`src/rtl/resilient_delay_tuner_if.sv`:
```
// Interface between the delay tuner and its surroundings.
// It carries the tuner inputs (enable and the error pulses), the four-phase
// handshake to the delay line, and the status outputs.
//   slave  : the tuner side. Inputs are enable, err0_evt, err1_evt and cfg_ack.
//            Outputs are cfg_req, dly_code, score, busy and sat_hi.
//   master : the environment side, with every direction reversed.
// DLY_W and SCORE_W must match the parameters of the tuner this is bound to.
interface resilient_delay_tuner_if #(
  parameter int DLY_W   = 4,
  parameter int SCORE_W = 8
);
  logic               enable;
  logic               err0_evt;
  logic               err1_evt;
  logic               cfg_ack;
  logic               cfg_req;
  logic [DLY_W-1:0]   dly_code;
  logic [SCORE_W-1:0] score;
  logic               busy;
  logic               sat_hi;

  modport master (
    output enable, err0_evt, err1_evt, cfg_ack,
    input  cfg_req, dly_code, score, busy, sat_hi
  );

  modport slave (
    input  enable, err0_evt, err1_evt, cfg_ack,
    output cfg_req, dly_code, score, busy, sat_hi
  );
endinterface

```
`src/rtl/resilient_delay_tuner.sv`:
```
// Supervisor that retunes the matched delay of a bundled-data pipeline stage.
// Each measurement window it counts error events: Err0 is worth 1 and Err1 is
// worth 2. The score saturates rather than wrapping. After the window the tuner
// moves the delay code by one step. Every new code is handed to the delay line
// over a four-phase req/ack handshake.
// Ports:
//   clk  rising-edge system clock
//   rst  asynchronous active-high reset
//   bus  slave modport:
//        inputs  enable, err0_evt, err1_evt, cfg_ack
//        outputs cfg_req, dly_code, score, busy, sat_hi
// SCORE_W must be at least 2.
//
// state     | meaning
// ----------+------------------------------------------------------------
// S_IDLE    | tuner stopped; score, window counter and err1_seen held clear
// S_MEASURE | accumulating error score over WIN_CYCLES cycles
// S_DECIDE  | compare score to thresholds; waits here while cfg_ack is stuck
// S_REQ_HI  | new code offered, cfg_req=1, waiting for cfg_ack=1
// S_REQ_LO  | cfg_req dropped, waiting for cfg_ack=0
module resilient_delay_tuner #(
  parameter int DLY_W      = 4,
  parameter int DLY_INIT   = 8,
  parameter int DLY_MIN    = 2,
  parameter int DLY_MAX    = 15,
  parameter int WIN_CYCLES = 256,
  parameter int SCORE_W    = 8,
  parameter int HI_THRESH  = 4,
  parameter int LO_THRESH  = 0
) (
  input logic                    clk,
  input logic                    rst,
  resilient_delay_tuner_if.slave bus
);

  typedef enum logic [2:0] {
    S_IDLE,
    S_MEASURE,
    S_DECIDE,
    S_REQ_HI,
    S_REQ_LO
  } state_t;

  localparam int CNT_W = $clog2(WIN_CYCLES);
  localparam logic [CNT_W-1:0]   WIN_LAST = CNT_W'(WIN_CYCLES - 1);
  localparam logic [DLY_W-1:0]   CODE_INIT = DLY_W'(DLY_INIT);
  localparam logic [DLY_W-1:0]   CODE_MIN  = DLY_W'(DLY_MIN);
  localparam logic [DLY_W-1:0]   CODE_MAX  = DLY_W'(DLY_MAX);
  localparam logic [SCORE_W-1:0] HI_T      = SCORE_W'(HI_THRESH);
  localparam logic [SCORE_W-1:0] LO_T      = SCORE_W'(LO_THRESH);

  state_t             state, state_nxt;
  logic [DLY_W-1:0]   dly_q, dly_new;
  logic [SCORE_W-1:0] score_q, score_sat;
  logic [SCORE_W:0]   score_sum;
  logic [CNT_W-1:0]   win_cnt;
  logic               err1_seen;
  logic               req_q;
  logic               inc_ok, dec_ok, change;

  // The increment is err0 + 2*err1, which is just {err1, err0}.
  // The sum is one bit wider than the score so that overflow can be detected.
  always_comb begin
    score_sum = {1'b0, score_q} + {{(SCORE_W-1){1'b0}}, bus.err1_evt, bus.err0_evt};
    score_sat = score_sum[SCORE_W] ? {SCORE_W{1'b1}} : score_sum[SCORE_W-1:0];
  end

  // While the FSM sits in DECIDE, score, err1_seen and dly_q are all frozen.
  // The decision therefore stays the same until the FSM leaves DECIDE.
  always_comb begin
    inc_ok  = (score_q >= HI_T) && (dly_q < CODE_MAX);
    dec_ok  = !inc_ok && (score_q <= LO_T) && !err1_seen && (dly_q > CODE_MIN);
    change  = inc_ok || dec_ok;
    dly_new = inc_ok ? dly_q + DLY_W'(1) : dly_q - DLY_W'(1);
  end

  // State register
  always_ff @(posedge clk or posedge rst) begin
    if (rst) state <= S_IDLE;
    else     state <= state_nxt;
  end

  // Next-state logic
  always_comb begin
    state_nxt = state;
    case (state)
      S_IDLE: begin
        if (bus.enable) state_nxt = S_MEASURE;
      end
      S_MEASURE: begin
        if (!bus.enable)            state_nxt = S_IDLE;
        else if (win_cnt == WIN_LAST) state_nxt = S_DECIDE;
      end
      S_DECIDE: begin
        // A stale ack from the previous transfer holds back the new request.
        if (change) begin
          if (!bus.cfg_ack) state_nxt = S_REQ_HI;
        end else begin
          state_nxt = bus.enable ? S_MEASURE : S_IDLE;
        end
      end
      S_REQ_HI: begin
        if (bus.cfg_ack) state_nxt = S_REQ_LO;
      end
      S_REQ_LO: begin
        if (!bus.cfg_ack) state_nxt = bus.enable ? S_MEASURE : S_IDLE;
      end
      default: state_nxt = S_IDLE;
    endcase
  end

  // Datapath registers: score, window counter, delay code and request
  always_ff @(posedge clk or posedge rst) begin
    if (rst) begin
      dly_q     <= CODE_INIT;
      req_q     <= 1'b0;
      score_q   <= '0;
      win_cnt   <= '0;
      err1_seen <= 1'b0;
    end else begin
      case (state)
        S_IDLE: begin
          score_q   <= '0;
          win_cnt   <= '0;
          err1_seen <= 1'b0;
        end
        S_MEASURE: begin
          score_q   <= score_sat;
          err1_seen <= err1_seen | bus.err1_evt;
          win_cnt   <= (win_cnt == WIN_LAST) ? '0 : win_cnt + CNT_W'(1);
        end
        S_DECIDE: begin
          if (state_nxt != S_DECIDE) begin
            score_q   <= '0;
            win_cnt   <= '0;
            err1_seen <= 1'b0;
            if (change) begin
              dly_q <= dly_new;
              req_q <= 1'b1;
            end
          end
        end
        S_REQ_HI: begin
          if (bus.cfg_ack) req_q <= 1'b0;
        end
        default: ;
      endcase
    end
  end

  // Outputs
  always_comb begin
    bus.cfg_req  = req_q;
    bus.dly_code = dly_q;
    bus.score    = score_q;
    bus.busy     = (state != S_IDLE);
    bus.sat_hi   = (dly_q == CODE_MAX);
  end

endmodule

```
`src/flat_wrapper.sv`:
```
// flat-port wrapper written by rule: the top's interface ports become plain ports
module resilient_delay_tuner_flat 
#(
  parameter int DLY_W      = 4,
  parameter int DLY_INIT   = 8,
  parameter int DLY_MIN    = 2,
  parameter int DLY_MAX    = 15,
  parameter int WIN_CYCLES = 256,
  parameter int SCORE_W    = 8,
  parameter int HI_THRESH  = 4,
  parameter int LO_THRESH  = 0
)
  (clk, rst, bus_enable, bus_err0_evt, bus_err1_evt, bus_cfg_ack, bus_cfg_req, bus_dly_code, bus_score, bus_busy, bus_sat_hi);
  resilient_delay_tuner_if #(.DLY_W(DLY_W), .SCORE_W(SCORE_W)) bus_i ();
  input logic clk;
  input logic rst;
  input wire logic [$bits(bus_i.enable)-1:0] bus_enable;
  input wire logic [$bits(bus_i.err0_evt)-1:0] bus_err0_evt;
  input wire logic [$bits(bus_i.err1_evt)-1:0] bus_err1_evt;
  input wire logic [$bits(bus_i.cfg_ack)-1:0] bus_cfg_ack;
  output wire logic [$bits(bus_i.cfg_req)-1:0] bus_cfg_req;
  output wire logic [$bits(bus_i.dly_code)-1:0] bus_dly_code;
  output wire logic [$bits(bus_i.score)-1:0] bus_score;
  output wire logic [$bits(bus_i.busy)-1:0] bus_busy;
  output wire logic [$bits(bus_i.sat_hi)-1:0] bus_sat_hi;
  assign bus_i.enable = bus_enable;
  assign bus_i.err0_evt = bus_err0_evt;
  assign bus_i.err1_evt = bus_err1_evt;
  assign bus_i.cfg_ack = bus_cfg_ack;
  assign bus_cfg_req = bus_i.cfg_req;
  assign bus_dly_code = bus_i.dly_code;
  assign bus_score = bus_i.score;
  assign bus_busy = bus_i.busy;
  assign bus_sat_hi = bus_i.sat_hi;
  resilient_delay_tuner #(.DLY_W(DLY_W), .DLY_INIT(DLY_INIT), .DLY_MIN(DLY_MIN), .DLY_MAX(DLY_MAX), .WIN_CYCLES(WIN_CYCLES), .SCORE_W(SCORE_W), .HI_THRESH(HI_THRESH), .LO_THRESH(LO_THRESH)) u_core (.clk(clk), .rst(rst), .bus(bus_i));
endmodule
```
`config.mk`:
```
export PLATFORM = asap7
export DESIGN_NAME = resilient_delay_tuner_flat
export DESIGN_NICKNAME = d
export VERILOG_FILES = /design/src/rtl/resilient_delay_tuner_if.sv /design/src/rtl/resilient_delay_tuner.sv /design/src/flat_wrapper.sv
export SDC_FILE = /design/constraint.sdc
export NUM_CORES = 1
export LEC_CHECK = 0
export ABC_CLOCK_PERIOD_IN_PS = 330
export BUFFER_PORTS_ARGS = -buffer_cell BUFx2_ASAP7_75t_R
export CAP_MARGIN = 20
export CELL_PAD_IN_SITES_DETAIL_PLACEMENT = 1
export CELL_PAD_IN_SITES_GLOBAL_PLACEMENT = 1
export CORE_ASPECT_RATIO = 0.9
export CORE_MARGIN = 0.5
export CORE_UTILIZATION = 42
export CORNER = TC
export DETAILED_ROUTE_END_ITERATION = 12
export PLACE_DENSITY_LB_ADDON = 0.2
export SYNTH_ARGS = -nofsm -noshare
export SYNTH_HDL_FRONTEND = slang
export SYNTH_SLANG_ARGS = --single-unit
```
`constraint.sdc`:
```
# times in ps, capacitances in fF
create_clock -name clk -period 330 [get_ports clk]
set_input_delay 82.5 -clock clk [delete_from_list [all_inputs] [get_ports clk]]
set_output_delay 82.5 -clock clk [all_outputs]
set_load 0.5 [all_outputs]
```
# --- Yosys cells after proc, flatten, opt, wreduce, memory -nomap -nowiden ---
# Cells that the tools add are included.
classes:
  mux: 21
  n_lt_le_gt_ge: 4
  n_bitwise: 1
  eq_ne: 10
  add_sub_neg: 4
  n_reduce_logical: 14
op_table:
  columns: ["cell", "count"]
  rows:
  - ["one-hot mux 8 bit (3 select lines)", 2]
  - ["two-way mux 8 bit", 3]
  - ["two-way mux 3 bit", 7]
  - ["one-hot mux 3 bit (5 select lines)", 1]
  - ["adder 8 x 2 -> 9 bit", 1]
  - ["adder 8 x 1 -> 8 bit, second input constant", 1]
  - ["== test 8 bit, second input constant", 1]
  - ["greater-or-equal comparator 8 x 3 -> 1 bit, second input constant", 1]
  - ["<= comparator 8 x 1 -> 1 bit, second input constant", 1]
  - ["== test 3 x 2 -> 1 bit, second input constant", 2]
  - ["nonzero test 3 bit", 2]
  - ["two-way mux 1 bit", 5]
  - ["adder 4 x 1 -> 4 bit, second input constant", 1]
  - ["== test 4 bit, second input constant", 1]
  - ["greater-than comparator 4 x 2 -> 1 bit, second input constant", 1]
  - ["logical AND 1 bit", 4]
  - ["less-than comparator 4 bit, second input constant", 1]
  - ["two-way mux 4 bit", 1]
  - ["inequality test 2 x 1 -> 1 bit, second input constant", 2]
  - ["AND reduction 4 bit", 1]
  - ["subtractor 4 x 1 -> 4 bit, second input constant", 1]
  - ["== test 3 x 1 -> 1 bit, second input constant", 1]
  - ["== test 3 bit, second input constant", 1]
  - ["zero test 3 bit", 1]
  - ["10 further kinds", 11]
word_totals:
  in_bits: 6
  elab_cells: 60
  out_inout_bits: 15
  register_bits: 25

# --- Longest topological paths before layout ---
# Gate-level depths: netlist of run 1.
depth:
  ltp_word: 12
  depth_mapped: 10
  mapped_depth_nobuf: 9

# --- Least setup slack after synthesis of run 1 ---
# OpenSTA, ideal clock, no wires.
synth_path:
  path_kind: "register to register"
  start: "register u_core.win_cnt[1]"
  end: "register u_core.score_q[6], in the netlist u_core.bus.score[6]"
  slack_ps: -15.8
  path_stages_with_launch: 8
  t_required_ps: 306.3
  synth_period_minus_slack_ps: 345.8
  t_arrival_ps: 322.0
  n_path_buf: 1
  setup_ps: 23.7
  path_cell_list: "DFFASRHQNx1 -> OR4x1 -> OR4x2 -> INVx2 -> AOI221x1 -> BUFx6f -> OR3x1 -> OAI21x1"
synth_between:
  elab_chain_cells: 7
synth_rtl:
  columns: ["element", "line", "rtl"]
  rows:
  - ["from (decl)", "resilient_delay_tuner.sv:56", "logic [CNT_W-1:0] win_cnt;"]
  - ["from (signal assigned)", "resilient_delay_tuner.sv:130", "win_cnt <= (win_cnt == WIN_LAST) ? '0 : win_cnt + CNT_W'(1);"]
  - ["== test 8 bit", "resilient_delay_tuner.sv:92", "else if (win_cnt == WIN_LAST) state_nxt = S_DECIDE;"]
  - ["two-way mux 3 bit", "resilient_delay_tuner.sv:92", null]
  - ["two-way mux 3 bit", "resilient_delay_tuner.sv:91", "if (!bus.enable) state_nxt = S_IDLE;"]
  - ["one-hot mux 3 bit (5 select lines)", "resilient_delay_tuner.sv:86", "case (state)"]
  - ["inequality test 3 x 2 -> 1 bit", "resilient_delay_tuner.sv:133", "if (state_nxt != S_DECIDE) begin"]
  - ["inequality test 2 x 1 -> 1 bit (no source line)", null, null]
  - ["AND reduction 2 bit (no source line)", null, null]
  - ["to (signal assigned)", "resilient_delay_tuner.sv:128", "score_q <= score_sat;"]
  - ["to (decl)", "resilient_delay_tuner.sv:54", "logic [SCORE_W-1:0] score_q, score_sat;"]
# No other way between the ends.
# A chain may end at the register's enable or synchronous reset.

# --- Final worst setup path of run 1 ---
layout_path:
  start: "register u_core.score_q[0], in the netlist u_core.bus.score[0]"
  end: "register u_core.score_q[4], in the netlist u_core.bus.score[4]"
layout_between:
  elab_chain_cells: 12
  word_cells_on_any_way: 16
  cone_classes: "add/sub (1); order compare (2); eq/ne (2); mux (4); reduce/logical (7)"
layout_rtl:
  columns: ["element", "line", "rtl"]
  rows:
  - ["greater-or-equal comparator 8 x 3 -> 1 bit", "resilient_delay_tuner.sv:71", "inc_ok = (score_q >= HI_T) && (dly_q < CODE_MAX);"]
  - ["logical AND 1 bit", "resilient_delay_tuner.sv:71", null]
  - ["zero test 1 bit", "resilient_delay_tuner.sv:72", "dec_ok = !inc_ok && (score_q <= LO_T) && !err1_seen && (dly_q > CODE_MIN);"]
  - ["logical AND 1 bit (3 in a row)", "resilient_delay_tuner.sv:72", null]
  - ["logical OR 1 bit", "resilient_delay_tuner.sv:73", "change = inc_ok || dec_ok;"]
  - ["two-way mux 3 bit", "resilient_delay_tuner.sv:96", "if (change) begin"]
  - ["one-hot mux 3 bit (5 select lines)", "resilient_delay_tuner.sv:86", null]
  - ["inequality test 3 x 2 -> 1 bit", "resilient_delay_tuner.sv:133", null]
  - ["inequality test 2 x 1 -> 1 bit (no source line)", null, null]
  - ["AND reduction 2 bit (no source line)", null, null]
# Parallel ways exist; a longest one is shown, timed or not.

==> run_summary.xml, run 1 <==
<?xml version="1.0" encoding="UTF-8"?>
<metrics>
  <group name="clock_network">
    <metric name="cts_htree_levels" unit="">1</metric>
    <metric name="clk_latency" unit="ps">52</metric>
    <metric name="cts_tree" unit="">built</metric>
    <metric name="cts_hold_buffers" unit="">0</metric>
    <metric name="clk_pin_slew_worst_paths" unit="ps">47</metric>
    <metric name="clk_path_buf_depth" unit="">2</metric>
    <metric name="cts_buffers" unit="">3</metric>
    <metric name="count_of_clock_tree_sinks" unit="">25</metric>
    <metric name="cts_root_buf" unit="">BUFx2_ASAP7_75t_R</metric>
  </group>
  <group name="floorplan">
    <metric name="boundaryPins" unit="">21</metric>
    <metric name="placeableCoreArea" unit="µm²">61.0</metric>
    <metric name="start_util" unit="%">44.0</metric>
    <metric name="die_width" unit="µm">9.42</metric>
    <metric name="die_area" unit="µm²">80.9</metric>
    <metric name="die_h" unit="µm">8.58</metric>
    <metric name="placement_rows" unit="">27</metric>
  </group>
  <group name="global_routing">
    <metric name="grt_start_max_net_pins" unit="">31</metric>
    <metric name="total_global_route_track_usage" unit="%">9.00</metric>
    <metric name="number_of_global_route_vias_before_repair" unit="">1997</metric>
    <metric name="overflow" unit="">0</metric>
    <metric name="grt_pass1_wl" unit="µm">936</metric>
  </group>
  <group name="logic_synthesis">
    <metric name="synth.cells.most_frequent" unit="">INVx1_ASAP7_75t_R, OR3x1_ASAP7_75t_R, DFFASRHQNx1_ASAP7_75t_R, OAI21x1_ASAP7_75t_R, AND2x2_ASAP7_75t_R</metric>
    <metric name="ys_async_sr_fraction" unit="%">100</metric>
    <metric name="synth_top_area_share" unit="%">35.3</metric>
    <metric name="ys_ff_latch" unit="">25</metric>
    <metric name="mean_instance_size_in_the_synthesized_netlist" unit="µm²">0.128</metric>
    <metric name="netlist_instances" unit="">209</metric>
    <metric name="synth_area_leaders" unit="">DFFASRHQNx1_ASAP7_75t_R, OR3x1_ASAP7_75t_R, OAI21x1_ASAP7_75t_R</metric>
    <metric name="netlist-cell-type-count" unit="">27</metric>
    <metric name="synth.most_common_cell" unit="">INVx1_ASAP7_75t_R</metric>
    <metric name="synth_top_cell_by_area" unit="">DFFASRHQNx1_ASAP7_75t_R</metric>
    <metric name="ys_warn_count" unit="">1</metric>
    <metric name="syn-cell-area" unit="µm²">26.8</metric>
    <metric name="synth.yosys.seq_area_share" unit="%">35.3</metric>
    <metric name="ys_dominant_reg_cell" unit="">DFFASRHQNx1_ASAP7_75t_R</metric>
  </group>
  <group name="min_path">
    <metric name="holdCritPathClass" unit="">in -&gt; reg</metric>
  </group>
  <group name="critical_path">
    <metric name="worst_setup_path_end_kind" unit="">register</metric>
    <metric name="cpPeakStageDelay" unit="ps">72</metric>
    <metric name="slowest_stage" unit="">DFFASRHQNx1_ASAP7_75t_R</metric>
    <metric name="cp_cell_instances" unit="">INVx1 &gt; NAND2x1 &gt; FAx1 &gt; INVx1 &gt; OR4x1 &gt; OR4x1 &gt; AO21x1 &gt; AND2x2 &gt; OAI21x1</metric>
    <metric name="timing.critical_path.arrival" unit="ps">361</metric>
    <metric name="setup.worst_path.class" unit="">reg -&gt; reg</metric>
    <metric name="nature_of_the_critical_path_startpoint" unit="">register</metric>
    <metric name="peak_fanout_along_the_critical_path" unit="">6</metric>
    <metric name="critical_path_required_time" unit="ps">368</metric>
  </group>
  <group name="flow_run">
    <metric name="timing.max_cap.violations" unit="">0</metric>
  </group>
  <group name="route">
    <metric name="wirelength_m2" unit="µm">228</metric>
    <metric name="drt-initial-drc-count" unit="">53</metric>
    <metric name="drc" unit="">0</metric>
    <metric name="m3WireLength" unit="µm">295</metric>
    <metric name="wire_per_inst" unit="µm">1.70</metric>
    <metric name="drt_wl_total" unit="µm">567</metric>
    <metric name="ant_nets" unit="">0</metric>
    <metric name="dr_total_vias" unit="">2117</metric>
    <metric name="via_per_inst" unit="">6.34</metric>
    <metric name="wl_m4" unit="µm">35</metric>
    <metric name="drt_first_pass_iters" unit="">2</metric>
    <metric name="top_layer" unit="">M5</metric>
  </group>
  <group name="timing">
    <metric name="rsz_0062_raised_after_global_routing" unit="">yes</metric>
    <metric name="maxSlewHeadroom" unit="%">68.2</metric>
    <metric name="setup_viol_count_final" unit="">0</metric>
    <metric name="totalNegativeSetupSlack" unit="ps">0</metric>
    <metric name="layout_worst_path_cycle_share" unit="%">97.6</metric>
    <metric name="final-max-slew-violation-count" unit="">0</metric>
    <metric name="skew" unit="ps">5.55</metric>
    <metric name="hold_violations" unit="">0</metric>
    <metric name="tightest_slew" unit="ps">102</metric>
    <metric name="maximum_achievable_frequency" unit="MHz">3100</metric>
    <metric name="finalWorstPathRequiredPeriod" unit="ps">322</metric>
  </group>
  <group name="place">
    <metric name="gp_routability_congestion" unit="">0.524</metric>
    <metric name="place_hpwl" unit="µm">412</metric>
    <metric name="place.port_buffers" unit="">20</metric>
  </group>
  <group name="layout">
    <metric name="drive_above_1_share" unit="%">39.6</metric>
    <metric name="syn_to_final_growth" unit="%">24.1</metric>
    <metric name="n_fill_cell" unit="">480</metric>
    <metric name="antennaDiodeCount" unit="">0</metric>
    <metric name="final_net_count" unit="">290</metric>
  </group>
  <group name="power">
    <metric name="peakVddDrop" unit="µV">1780</metric>
    <metric name="static_leakage" unit="nW">30.7</metric>
    <metric name="design_power_total" unit="W">0.000200</metric>
    <metric name="total_power_density_per_cell_area" unit="nW/µm²">6020</metric>
  </group>
  <group name="outcome">
    <metric name="run_status" unit="">complete, no violations</metric>
  </group>
</metrics>
## metal layers
metal	vias to the layer above	GRT usage (%)
M7	-	0
M6	0	0
M5	0	1.61
M4	14	1.23
M3	100	18.6
M2	1183	21.9
M1	820	-
## power breakdown
part            total, W  internal, W  switching, W
logic          0.0000896    0.0000451     0.0000444
clock network  0.0000416    0.0000124     0.0000291
registers      0.0000692    0.0000640    0.00000522
## registers in the layout, summed over array words and instances, names as in the netlist
register and count:
u_core.bus.score 8, u_core.win_cnt 8, u_core.bus.dly_code 4, u_core.state 3
u_core.bus.cfg_req 1, u_core.err1_seen 1
## placed cells by master, fill, tap and decap left out
master | synthesis | layout
AND3x1_ASAP7_75t_R | 9 | 9
INVx2_ASAP7_75t_R | 1 | 1
AND4x1_ASAP7_75t_R | 1 | 1
AOI22x1_ASAP7_75t_R | 1 | 1
AO21x1_ASAP7_75t_R | 11 | 10
OAI21x1_ASAP7_75t_R | 19 | 19
FAx1_ASAP7_75t_R | 3 | 3
OA33x2_ASAP7_75t_R | 7 | 7
BUFx6f_ASAP7_75t_R | 5 | 4
AO22x1_ASAP7_75t_R | 1 | 1
AOI221x1_ASAP7_75t_R | 1 | 1
NAND2x1_ASAP7_75t_R | 8 | 8
OR4x1_ASAP7_75t_R | 6 | 6
OA22x2_ASAP7_75t_R | 1 | 1
OA21x2_ASAP7_75t_R | 12 | 12
NOR2x1_ASAP7_75t_R | 4 | 4
XNOR2x2_ASAP7_75t_R | 6 | 6
AO21x2_ASAP7_75t_R | 0 | 1
BUFx3_ASAP7_75t_R | 1 | 34
OR3x1_ASAP7_75t_R | 26 | 26
OR4x2_ASAP7_75t_R | 1 | 1
TIEHIx1_ASAP7_75t_R | 1 | 25
INVx1_ASAP7_75t_R | 30 | 30
XOR2x2_ASAP7_75t_R | 2 | 2
OR2x2_ASAP7_75t_R | 1 | 1
BUFx2_ASAP7_75t_R | 9 | 24
DFFASRHQNx1_ASAP7_75t_R | 25 | 25
AND2x2_ASAP7_75t_R | 17 | 17
## metrics by stage
stage	instance area, µm²	utilization (%)	std cells	hold WS [ps]	setup WS, ps
2_1_floorplan	28.0	-	233	65.5	-13.1
3_3_place_gp	32.6	53.4	325	67.7	-8.36
3_5_place_dp	32.6	53.4	325	70.0	-11.6
4_1_cts	32.8	53.8	329	39.9	4.89
5_1_grt	33.3	54.6	334	37.6	-1.13
6_report	33.3	54.6	334	41.2	7.86
## path summary, 6_finish.rpt
| check | start | endpoint | slack, ps | depth (start not counted) |
|---|---|---|---|---|
| min reg2reg | u_core.bus.cfg_req | u_core.bus.cfg_req | 67 | 2 |
| max reg2reg | u_core.bus.score[0] | u_core.bus.score[4] | 8 | 9 |
| max in group asynchronous | rst | u_core.win_cnt[7] | 206 | 3 |
| min | bus_cfg_ack | u_core.state[2] | 41 | 2 |
| min in group asynchronous | rst | u_core.bus.cfg_req | 45 | 2 |
| max | u_core.bus.score[0] | u_core.bus.score[4] | 8 | 9 |
## critical path, delay by kind of cell, from the launching register on
| kind | cells | cell delay, ps |
|---|---|---|
| fa+ha+maj | 1 | 28 |
| buf+inv | 2 | 37 |
| flops | 1 | 72 |
| simple gates | 4 | 134 |
| compound gates | 2 | 37 |
## cell type report
class / instances / area [µm²] / area share [%]
sequential: 25 / 9.48 / 28.5
inverter: 31 / 1.37 / 4.12
clock buffer: 4 / 0.292 / 0.876
timing repair buffer: 58 / 5.02 / 15.1
multi-input combinational: 137 / 14.5 / 43.5
tie: 25 / 1.09 / 3.28
tap: 54 / 1.57 / 4.73
## timing repair
| item | CTS | global route |
|---|---|---|
| gates resized for setup | 0 | 1 |
| setup endpoints to repair | 0 | 18 |
| setup buffers | 0 | 5 |
## cells by family after synthesis
logic type / Yosys count / synth area share [%]
simple gates: 73 / 24.3
compound gates: 53 / 22.6
buf+inv: 46 / 10.6
flops: 25 / 35.3
xor+xnor: 8 / 4.78
fa+ha+maj: 3 / 2.28
other cells: 1 / 0.163
Power figures use the tool's default switching activity.
==> run 2: changes to the inputs <==
CTS_BUF_LIST = BUFx4_ASAP7_75t_R BUFx8_ASAP7_75t_R BUFx16f_ASAP7_75t_R   (was not set)
==> run 2 against run 1 <==
Against the previous run: first-iteration DRC count decreased by 28%; setup slack worse by 0.37 ps; worst hold slack better by 2.1 ps; critical path type unchanged; critical endpoint is now u_core.win_cnt[7]; largest cell class unchanged; largest power group unchanged; highest routed layer unchanged.
==> run_summary.xml, run 2 (synthesis results as in run 1) <==
<?xml version="1.0" encoding="UTF-8"?>
<metrics>
  <group name="outcome">
    <metric name="run_status" unit="">complete, no violations</metric>
  </group>
  <group name="clock_network">
    <metric name="clk_path_buf_depth" unit="">2</metric>
    <metric name="post_cts.resized_instances" unit="">0</metric>
    <metric name="cts_tree" unit="">built</metric>
    <metric name="cts_buffers" unit="">3</metric>
    <metric name="cts_htree_levels" unit="">1</metric>
    <metric name="cts_root_buf" unit="">BUFx4_ASAP7_75t_R</metric>
    <metric name="cts_hold_buffers" unit="">0</metric>
    <metric name="buffers_inserted_during_post_cts_setup_optimization" unit="">0</metric>
    <metric name="count_of_clock_tree_sinks" unit="">25</metric>
    <metric name="clk_latency" unit="ps">56</metric>
    <metric name="clk_pin_slew_worst_paths" unit="ps">29</metric>
  </group>
  <group name="timing">
    <metric name="hold_violations" unit="">0</metric>
    <metric name="finalWorstPathRequiredPeriod" unit="ps">323</metric>
    <metric name="maximum_achievable_frequency" unit="MHz">3100</metric>
    <metric name="skew" unit="ps">3.97</metric>
    <metric name="final-max-slew-violation-count" unit="">0</metric>
    <metric name="setup_viol_count_final" unit="">0</metric>
    <metric name="tightest_slew" unit="ps">102</metric>
    <metric name="maxSlewHeadroom" unit="%">68.2</metric>
    <metric name="layout_worst_path_cycle_share" unit="%">97.7</metric>
    <metric name="rsz_0062_raised_after_global_routing" unit="">no</metric>
    <metric name="post-route-worst-setup-slack" unit="ps">7.49</metric>
  </group>
  <group name="power">
    <metric name="p_sw_share" unit="%">37.7</metric>
    <metric name="peakVddDrop" unit="µV">1930</metric>
    <metric name="pwr-share-seq" unit="%">33.9</metric>
    <metric name="p_sw" unit="W">0.0000780</metric>
    <metric name="design_power_total" unit="W">0.000207</metric>
    <metric name="static_leakage" unit="nW">30.6</metric>
    <metric name="comb_power_share" unit="%">41.5</metric>
    <metric name="cellInternalPower" unit="W">0.000129</metric>
    <metric name="share_clk_of_total_power" unit="%">24.6</metric>
    <metric name="total_power_density_per_cell_area" unit="nW/µm²">6230</metric>
  </group>
  <group name="global_routing">
    <metric name="grt_pass1_wl" unit="µm">936</metric>
    <metric name="total_global_route_track_usage" unit="%">9.00</metric>
    <metric name="overflow" unit="">0</metric>
    <metric name="grt_start_max_net_pins" unit="">31</metric>
    <metric name="number_of_global_route_vias_before_repair" unit="">1997</metric>
  </group>
  <group name="layout">
    <metric name="antennaDiodeCount" unit="">0</metric>
    <metric name="finish.cell_count_without_fillers" unit="">332</metric>
    <metric name="drive_above_1_share" unit="%">38.8</metric>
    <metric name="syn_to_final_growth" unit="%">23.9</metric>
    <metric name="mostFrequentLayoutCells" unit="">BUFx3_ASAP7_75t_R, INVx1_ASAP7_75t_R, OR3x1_ASAP7_75t_R</metric>
    <metric name="final_common_cell" unit="">BUFx3_ASAP7_75t_R</metric>
    <metric name="n_fill_cell" unit="">479</metric>
    <metric name="final_util" unit="%">54.5</metric>
    <metric name="final_net_count" unit="">288</metric>
  </group>
  <group name="critical_path">
    <metric name="wp_buf_inv" unit="">1</metric>
    <metric name="nature_of_the_critical_path_startpoint" unit="">register</metric>
    <metric name="timing.critical_path.arrival" unit="ps">360</metric>
    <metric name="setup.worst_path.class" unit="">reg -&gt; reg</metric>
    <metric name="reg2reg_depth" unit="">7</metric>
    <metric name="critical-path-top-delay-family" unit="">compound AO/OA/AOI/OAI gates</metric>
    <metric name="r2r-end" unit="">u_core.win_cnt[7]</metric>
    <metric name="cp_cell_instances" unit="">AND3x1 &gt; OA21x2 &gt; AO21x1 &gt; AOI221x1 &gt; BUFx6f &gt; OR3x1 &gt; OAI21x1</metric>
    <metric name="cpPeakStageDelay" unit="ps">86</metric>
    <metric name="slowest_stage" unit="">DFFASRHQNx1_ASAP7_75t_R</metric>
    <metric name="peak_fanout_along_the_critical_path" unit="">18</metric>
    <metric name="ff2ff_setup_slack" unit="ps">7</metric>
    <metric name="critical_path_required_time" unit="ps">368</metric>
    <metric name="r2r-start" unit="">u_core.bus.score[1]</metric>
    <metric name="worst_setup_path_end_kind" unit="">register</metric>
  </group>
  <group name="min_path">
    <metric name="hp-start" unit="">bus_cfg_ack</metric>
    <metric name="min_delay_worst_endpoint" unit="">u_core.state[2]</metric>
    <metric name="holdCritPathClass" unit="">in -&gt; reg</metric>
    <metric name="worstHoldPathCells" unit="">2</metric>
  </group>
  <group name="floorplan">
    <metric name="die_area" unit="µm²">80.9</metric>
    <metric name="boundaryPins" unit="">21</metric>
    <metric name="die_width" unit="µm">9.42</metric>
    <metric name="die_h" unit="µm">8.58</metric>
    <metric name="placement_rows" unit="">27</metric>
    <metric name="placeableCoreArea" unit="µm²">61.0</metric>
    <metric name="start_util" unit="%">44.0</metric>
  </group>
  <group name="route">
    <metric name="via_per_inst" unit="">6.33</metric>
    <metric name="drc" unit="">0</metric>
    <metric name="drt-initial-drc-count" unit="">38</metric>
    <metric name="drt_wl_total" unit="µm">562</metric>
    <metric name="drt_first_pass_iters" unit="">2</metric>
    <metric name="wire_per_inst" unit="µm">1.69</metric>
    <metric name="ant_nets" unit="">0</metric>
    <metric name="dr_total_vias" unit="">2101</metric>
  </group>
  <group name="place">
    <metric name="place.port_buffers" unit="">20</metric>
    <metric name="post-place-ws" unit="ps">-11.6</metric>
    <metric name="place_hpwl" unit="µm">412</metric>
    <metric name="placedCellCount" unit="">325</metric>
    <metric name="gp_routability_congestion" unit="">0.524</metric>
  </group>
  <group name="flow_run">
    <metric name="timing.max_cap.violations" unit="">0</metric>
  </group>
</metrics>
run 2: stage by stage:
step / setup TNS, ps / hold WS, ps / instance area, µm²
floorplan: -114 / 65.5 / 28.0
global placement: -48.8 / 67.7 / 32.6
detailed placement: -64.5 / 70.0 / 32.6
CTS: 0 / 42.8 / 33.0
global route: 0 / 41.3 / 33.2
finish: 0 / 43.3 / 33.2
run 2: worst max-delay path by stage:
stage / to / cells past startpoint / startpoint
floorplan: u_core.bus.score[6] / 8 / u_core.win_cnt[0]
global placement: u_core.bus.score[0] / 9 / bus_err1_evt
detailed placement: u_core.bus.score[4] / 9 / bus_err1_evt
CTS: bus_busy / 4 / u_core.state[1]
global route: u_core.bus.score[3] / 9 / u_core.bus.score[0]
finish: u_core.win_cnt[7] / 7 / u_core.bus.score[1]
run 2: layout make-up:
type / instances / area [µm²] / area share (%)
repair buffers: 56 / 4.84 / 14.6
multi-input cells: 137 / 14.5 / 43.5
tie cells: 25 / 1.09 / 3.29
well taps: 54 / 1.57 / 4.74
clock buffers: 4 / 0.408 / 1.23
inverters: 31 / 1.37 / 4.12
flip-flops and latches: 25 / 9.48 / 28.5
run 2: metal layers:
layer  track usage [%]  routed length, µm
M3                18.6                291
M2                21.9                227
M5                1.61                  8
M7                   0                  0
M6                   0                  0
M4                1.23                 34
run 2: power by group through the flow:
| stage | clock network [W] | logic (W) | registers, W |
|---|---|---|---|
| floorplan | 0 | 0.0000700 | 0.0000726 |
| global placement | 0 | 0.0000852 | 0.0000721 |
| detailed placement | 0 | 0.0000860 | 0.0000720 |
| CTS | 0.0000518 | 0.0000860 | 0.0000702 |
| global route | 0.0000538 | 0.0000903 | 0.0000706 |
| finish | 0.0000509 | 0.0000859 | 0.0000702 |
==> run 3: changes to the inputs <==
CELL_PAD_IN_SITES_DETAIL_PLACEMENT = 2   (was 1)
CELL_PAD_IN_SITES_GLOBAL_PLACEMENT = 2   (was 1)
CORE_ASPECT_RATIO = 0.6   (was 0.9)
CORE_UTILIZATION = 35   (was 42)
==> run 3 against run 2 <==
Against the previous run: utilization down 8.8 points; worst hold slack improved by 1.0 ps; register-to-register slack barely moved; clock power is 1% lower; largest cell class unchanged.
==> run_summary.xml, run 3 (synthesis results as in run 1) <==
<?xml version="1.0" encoding="UTF-8"?>
<metrics>
  <group name="outcome">
    <metric name="run_status" unit="">complete, no violations</metric>
  </group>
  <group name="place">
    <metric name="place_hpwl" unit="µm">500</metric>
    <metric name="placedCellCount" unit="">322</metric>
    <metric name="place.port_buffers" unit="">20</metric>
    <metric name="gp_routability_congestion" unit="">0.567</metric>
  </group>
  <group name="layout">
    <metric name="antennaDiodeCount" unit="">0</metric>
    <metric name="drive_above_1_share" unit="%">39.6</metric>
    <metric name="syn_to_final_growth" unit="%">23.9</metric>
    <metric name="final_util" unit="%">45.7</metric>
    <metric name="final_net_count" unit="">290</metric>
    <metric name="mostFrequentLayoutCells" unit="">BUFx3_ASAP7_75t_R, INVx1_ASAP7_75t_R, OR3x1_ASAP7_75t_R</metric>
    <metric name="n_fill_cell" unit="">507</metric>
    <metric name="finish.cell_count_without_fillers" unit="">328</metric>
    <metric name="seq_area" unit="µm²">9.48</metric>
    <metric name="final_common_cell" unit="">BUFx3_ASAP7_75t_R</metric>
    <metric name="multi_input_gate_area_in_the_final_layout" unit="µm²">14.5</metric>
  </group>
  <group name="floorplan">
    <metric name="die_area" unit="µm²">95.7</metric>
    <metric name="placeableCoreArea" unit="µm²">72.8</metric>
    <metric name="die_h" unit="µm">7.78</metric>
    <metric name="placement_rows" unit="">24</metric>
    <metric name="die_width" unit="µm">12.3</metric>
    <metric name="start_util" unit="%">36.9</metric>
    <metric name="boundaryPins" unit="">21</metric>
  </group>
  <group name="power">
    <metric name="total_power_density_per_cell_area" unit="nW/µm²">6470</metric>
    <metric name="peakVddDrop" unit="µV">2060</metric>
    <metric name="static_leakage" unit="nW">30.7</metric>
    <metric name="design_power_total" unit="W">0.000215</metric>
  </group>
  <group name="timing">
    <metric name="layout_worst_path_cycle_share" unit="%">97.3</metric>
    <metric name="hold_violations" unit="">0</metric>
    <metric name="finalWorstPathRequiredPeriod" unit="ps">321</metric>
    <metric name="tightest_slew" unit="ps">119</metric>
    <metric name="maximum_achievable_frequency" unit="MHz">3120</metric>
    <metric name="skew" unit="ps">3.01</metric>
    <metric name="setup_viol_count_final" unit="">0</metric>
    <metric name="maxSlewHeadroom" unit="%">62.8</metric>
    <metric name="rsz_0062_raised_after_global_routing" unit="">yes</metric>
    <metric name="final-max-slew-violation-count" unit="">0</metric>
  </group>
  <group name="global_routing">
    <metric name="total_global_route_track_usage" unit="%">8.88</metric>
    <metric name="overflow" unit="">0</metric>
    <metric name="number_of_global_route_vias_before_repair" unit="">2074</metric>
    <metric name="grt_pass1_wl" unit="µm">1040</metric>
    <metric name="grt_start_max_net_pins" unit="">31</metric>
  </group>
  <group name="critical_path">
    <metric name="setup.worst_path.class" unit="">reg -&gt; reg</metric>
    <metric name="worst_setup_path_end_kind" unit="">register</metric>
    <metric name="timing.critical_path.arrival" unit="ps">361</metric>
    <metric name="critical_path_required_time" unit="ps">370</metric>
    <metric name="nature_of_the_critical_path_startpoint" unit="">register</metric>
    <metric name="reg2reg_depth" unit="">9</metric>
    <metric name="peak_fanout_along_the_critical_path" unit="">6</metric>
    <metric name="ff2ff_setup_slack" unit="ps">9</metric>
    <metric name="r2r-start" unit="">u_core.bus.score[0]</metric>
    <metric name="r2r-end" unit="">u_core.bus.score[2]</metric>
  </group>
  <group name="clock_network">
    <metric name="cts_tree" unit="">built</metric>
    <metric name="clk_latency" unit="ps">55</metric>
    <metric name="cts_root_buf" unit="">BUFx4_ASAP7_75t_R</metric>
    <metric name="cts_htree_levels" unit="">1</metric>
    <metric name="clk_pin_slew_worst_paths" unit="ps">27</metric>
    <metric name="count_of_clock_tree_sinks" unit="">25</metric>
    <metric name="clk_path_buf_depth" unit="">2</metric>
    <metric name="cts_buffers" unit="">3</metric>
  </group>
  <group name="flow_run">
    <metric name="timing.max_cap.violations" unit="">0</metric>
  </group>
  <group name="min_path">
    <metric name="min_delay_worst_endpoint" unit="">u_core.state[2]</metric>
    <metric name="holdCritPathClass" unit="">in -&gt; reg</metric>
    <metric name="worstHoldPathCells" unit="">2</metric>
    <metric name="hp-start" unit="">bus_cfg_ack</metric>
  </group>
  <group name="route">
    <metric name="m3WireLength" unit="µm">307</metric>
    <metric name="drt_wl_total" unit="µm">659</metric>
    <metric name="drc" unit="">0</metric>
    <metric name="wl_m4" unit="µm">47</metric>
    <metric name="ant_nets" unit="">0</metric>
    <metric name="dr_total_vias" unit="">2155</metric>
    <metric name="drt-initial-drc-count" unit="">59</metric>
    <metric name="via_per_inst" unit="">6.57</metric>
    <metric name="wire_per_inst" unit="µm">2.01</metric>
    <metric name="drt_first_pass_iters" unit="">2</metric>
    <metric name="wirelength_m2" unit="µm">294</metric>
  </group>
</metrics>
## run 3: power by group
group / leakage [nW] / internal [W] / switching, W
clock: 0.477 / 0.0000220 / 0.0000284
combinational: 26.3 / 0.0000484 / 0.0000474
sequential: 3.84 / 0.0000643 / 0.00000444
## run 3: final cells by class
cell class                 instances  share of cell area, %
multi-input combinational        137                   43.6
tap                               48                   4.21
inverter                          31                   4.12
clock buffer                       4                   1.23
tie                               25                   3.29
sequential                        25                   28.5
timing repair buffer              58                   15.1
## run 3: worst max-delay path by stage
stage / from / cells past startpoint / slack, ps / endpoint
2_1_floorplan: u_core.win_cnt[0] / 8 / -13 / u_core.bus.score[6]
3_3_place_gp: bus_err1_evt / 9 / -9 / u_core.bus.score[3]
3_5_place_dp: bus_err1_evt / 9 / -17 / u_core.bus.score[3]
4_1_cts: u_core.bus.score[7] / 9 / 7 / u_core.bus.dly_code[3]
5_1_grt: u_core.bus.score[0] / 9 / -5 / u_core.bus.score[3]
6_report: u_core.bus.score[0] / 9 / 9 / u_core.bus.score[2]
## run 3: stage by stage
stage,setup TNS (ps),cell area [µm²],hold slack (ps),setup WS [ps]
floorplan,-114,28.0,65.5,-13.1
global placement,-53.4,32.6,69.5,-9.24
detailed placement,-96.0,32.6,69.1,-17.1
CTS,0,33.1,43.0,7.03
global route,-24.0,33.2,42.1,-4.85
finish,0,33.2,44.3,8.97
## run 3: what timing repair did
item,in CTS,in global routing
setup buffers,0,2
hold buffers,0,0
setup endpoints to repair,0,7
gates resized for setup,0,1
## run 3: worst max-delay path, cell delays in order (launching register included)
cell                     delay (ps)
DFFASRHQNx1_ASAP7_75t_R          65
INVx1_ASAP7_75t_R                18
NAND2x1_ASAP7_75t_R              16
FAx1_ASAP7_75t_R                 31
INVx1_ASAP7_75t_R                19
OR4x1_ASAP7_75t_R                44
OR4x1_ASAP7_75t_R                55
AO21x1_ASAP7_75t_R               29
AND2x2_ASAP7_75t_R               21
OAI21x1_ASAP7_75t_R               7
## run 3: metal layers
metal  part of all wire (%)  track usage (%)  vias up
M1                        -                -      820
M2                       45             22.4     1244
M3                       47             16.6       81
M4                      7.1             2.73       10
M5                      1.4             1.29        0
M6                        0                0        0
M7                        0                0        -
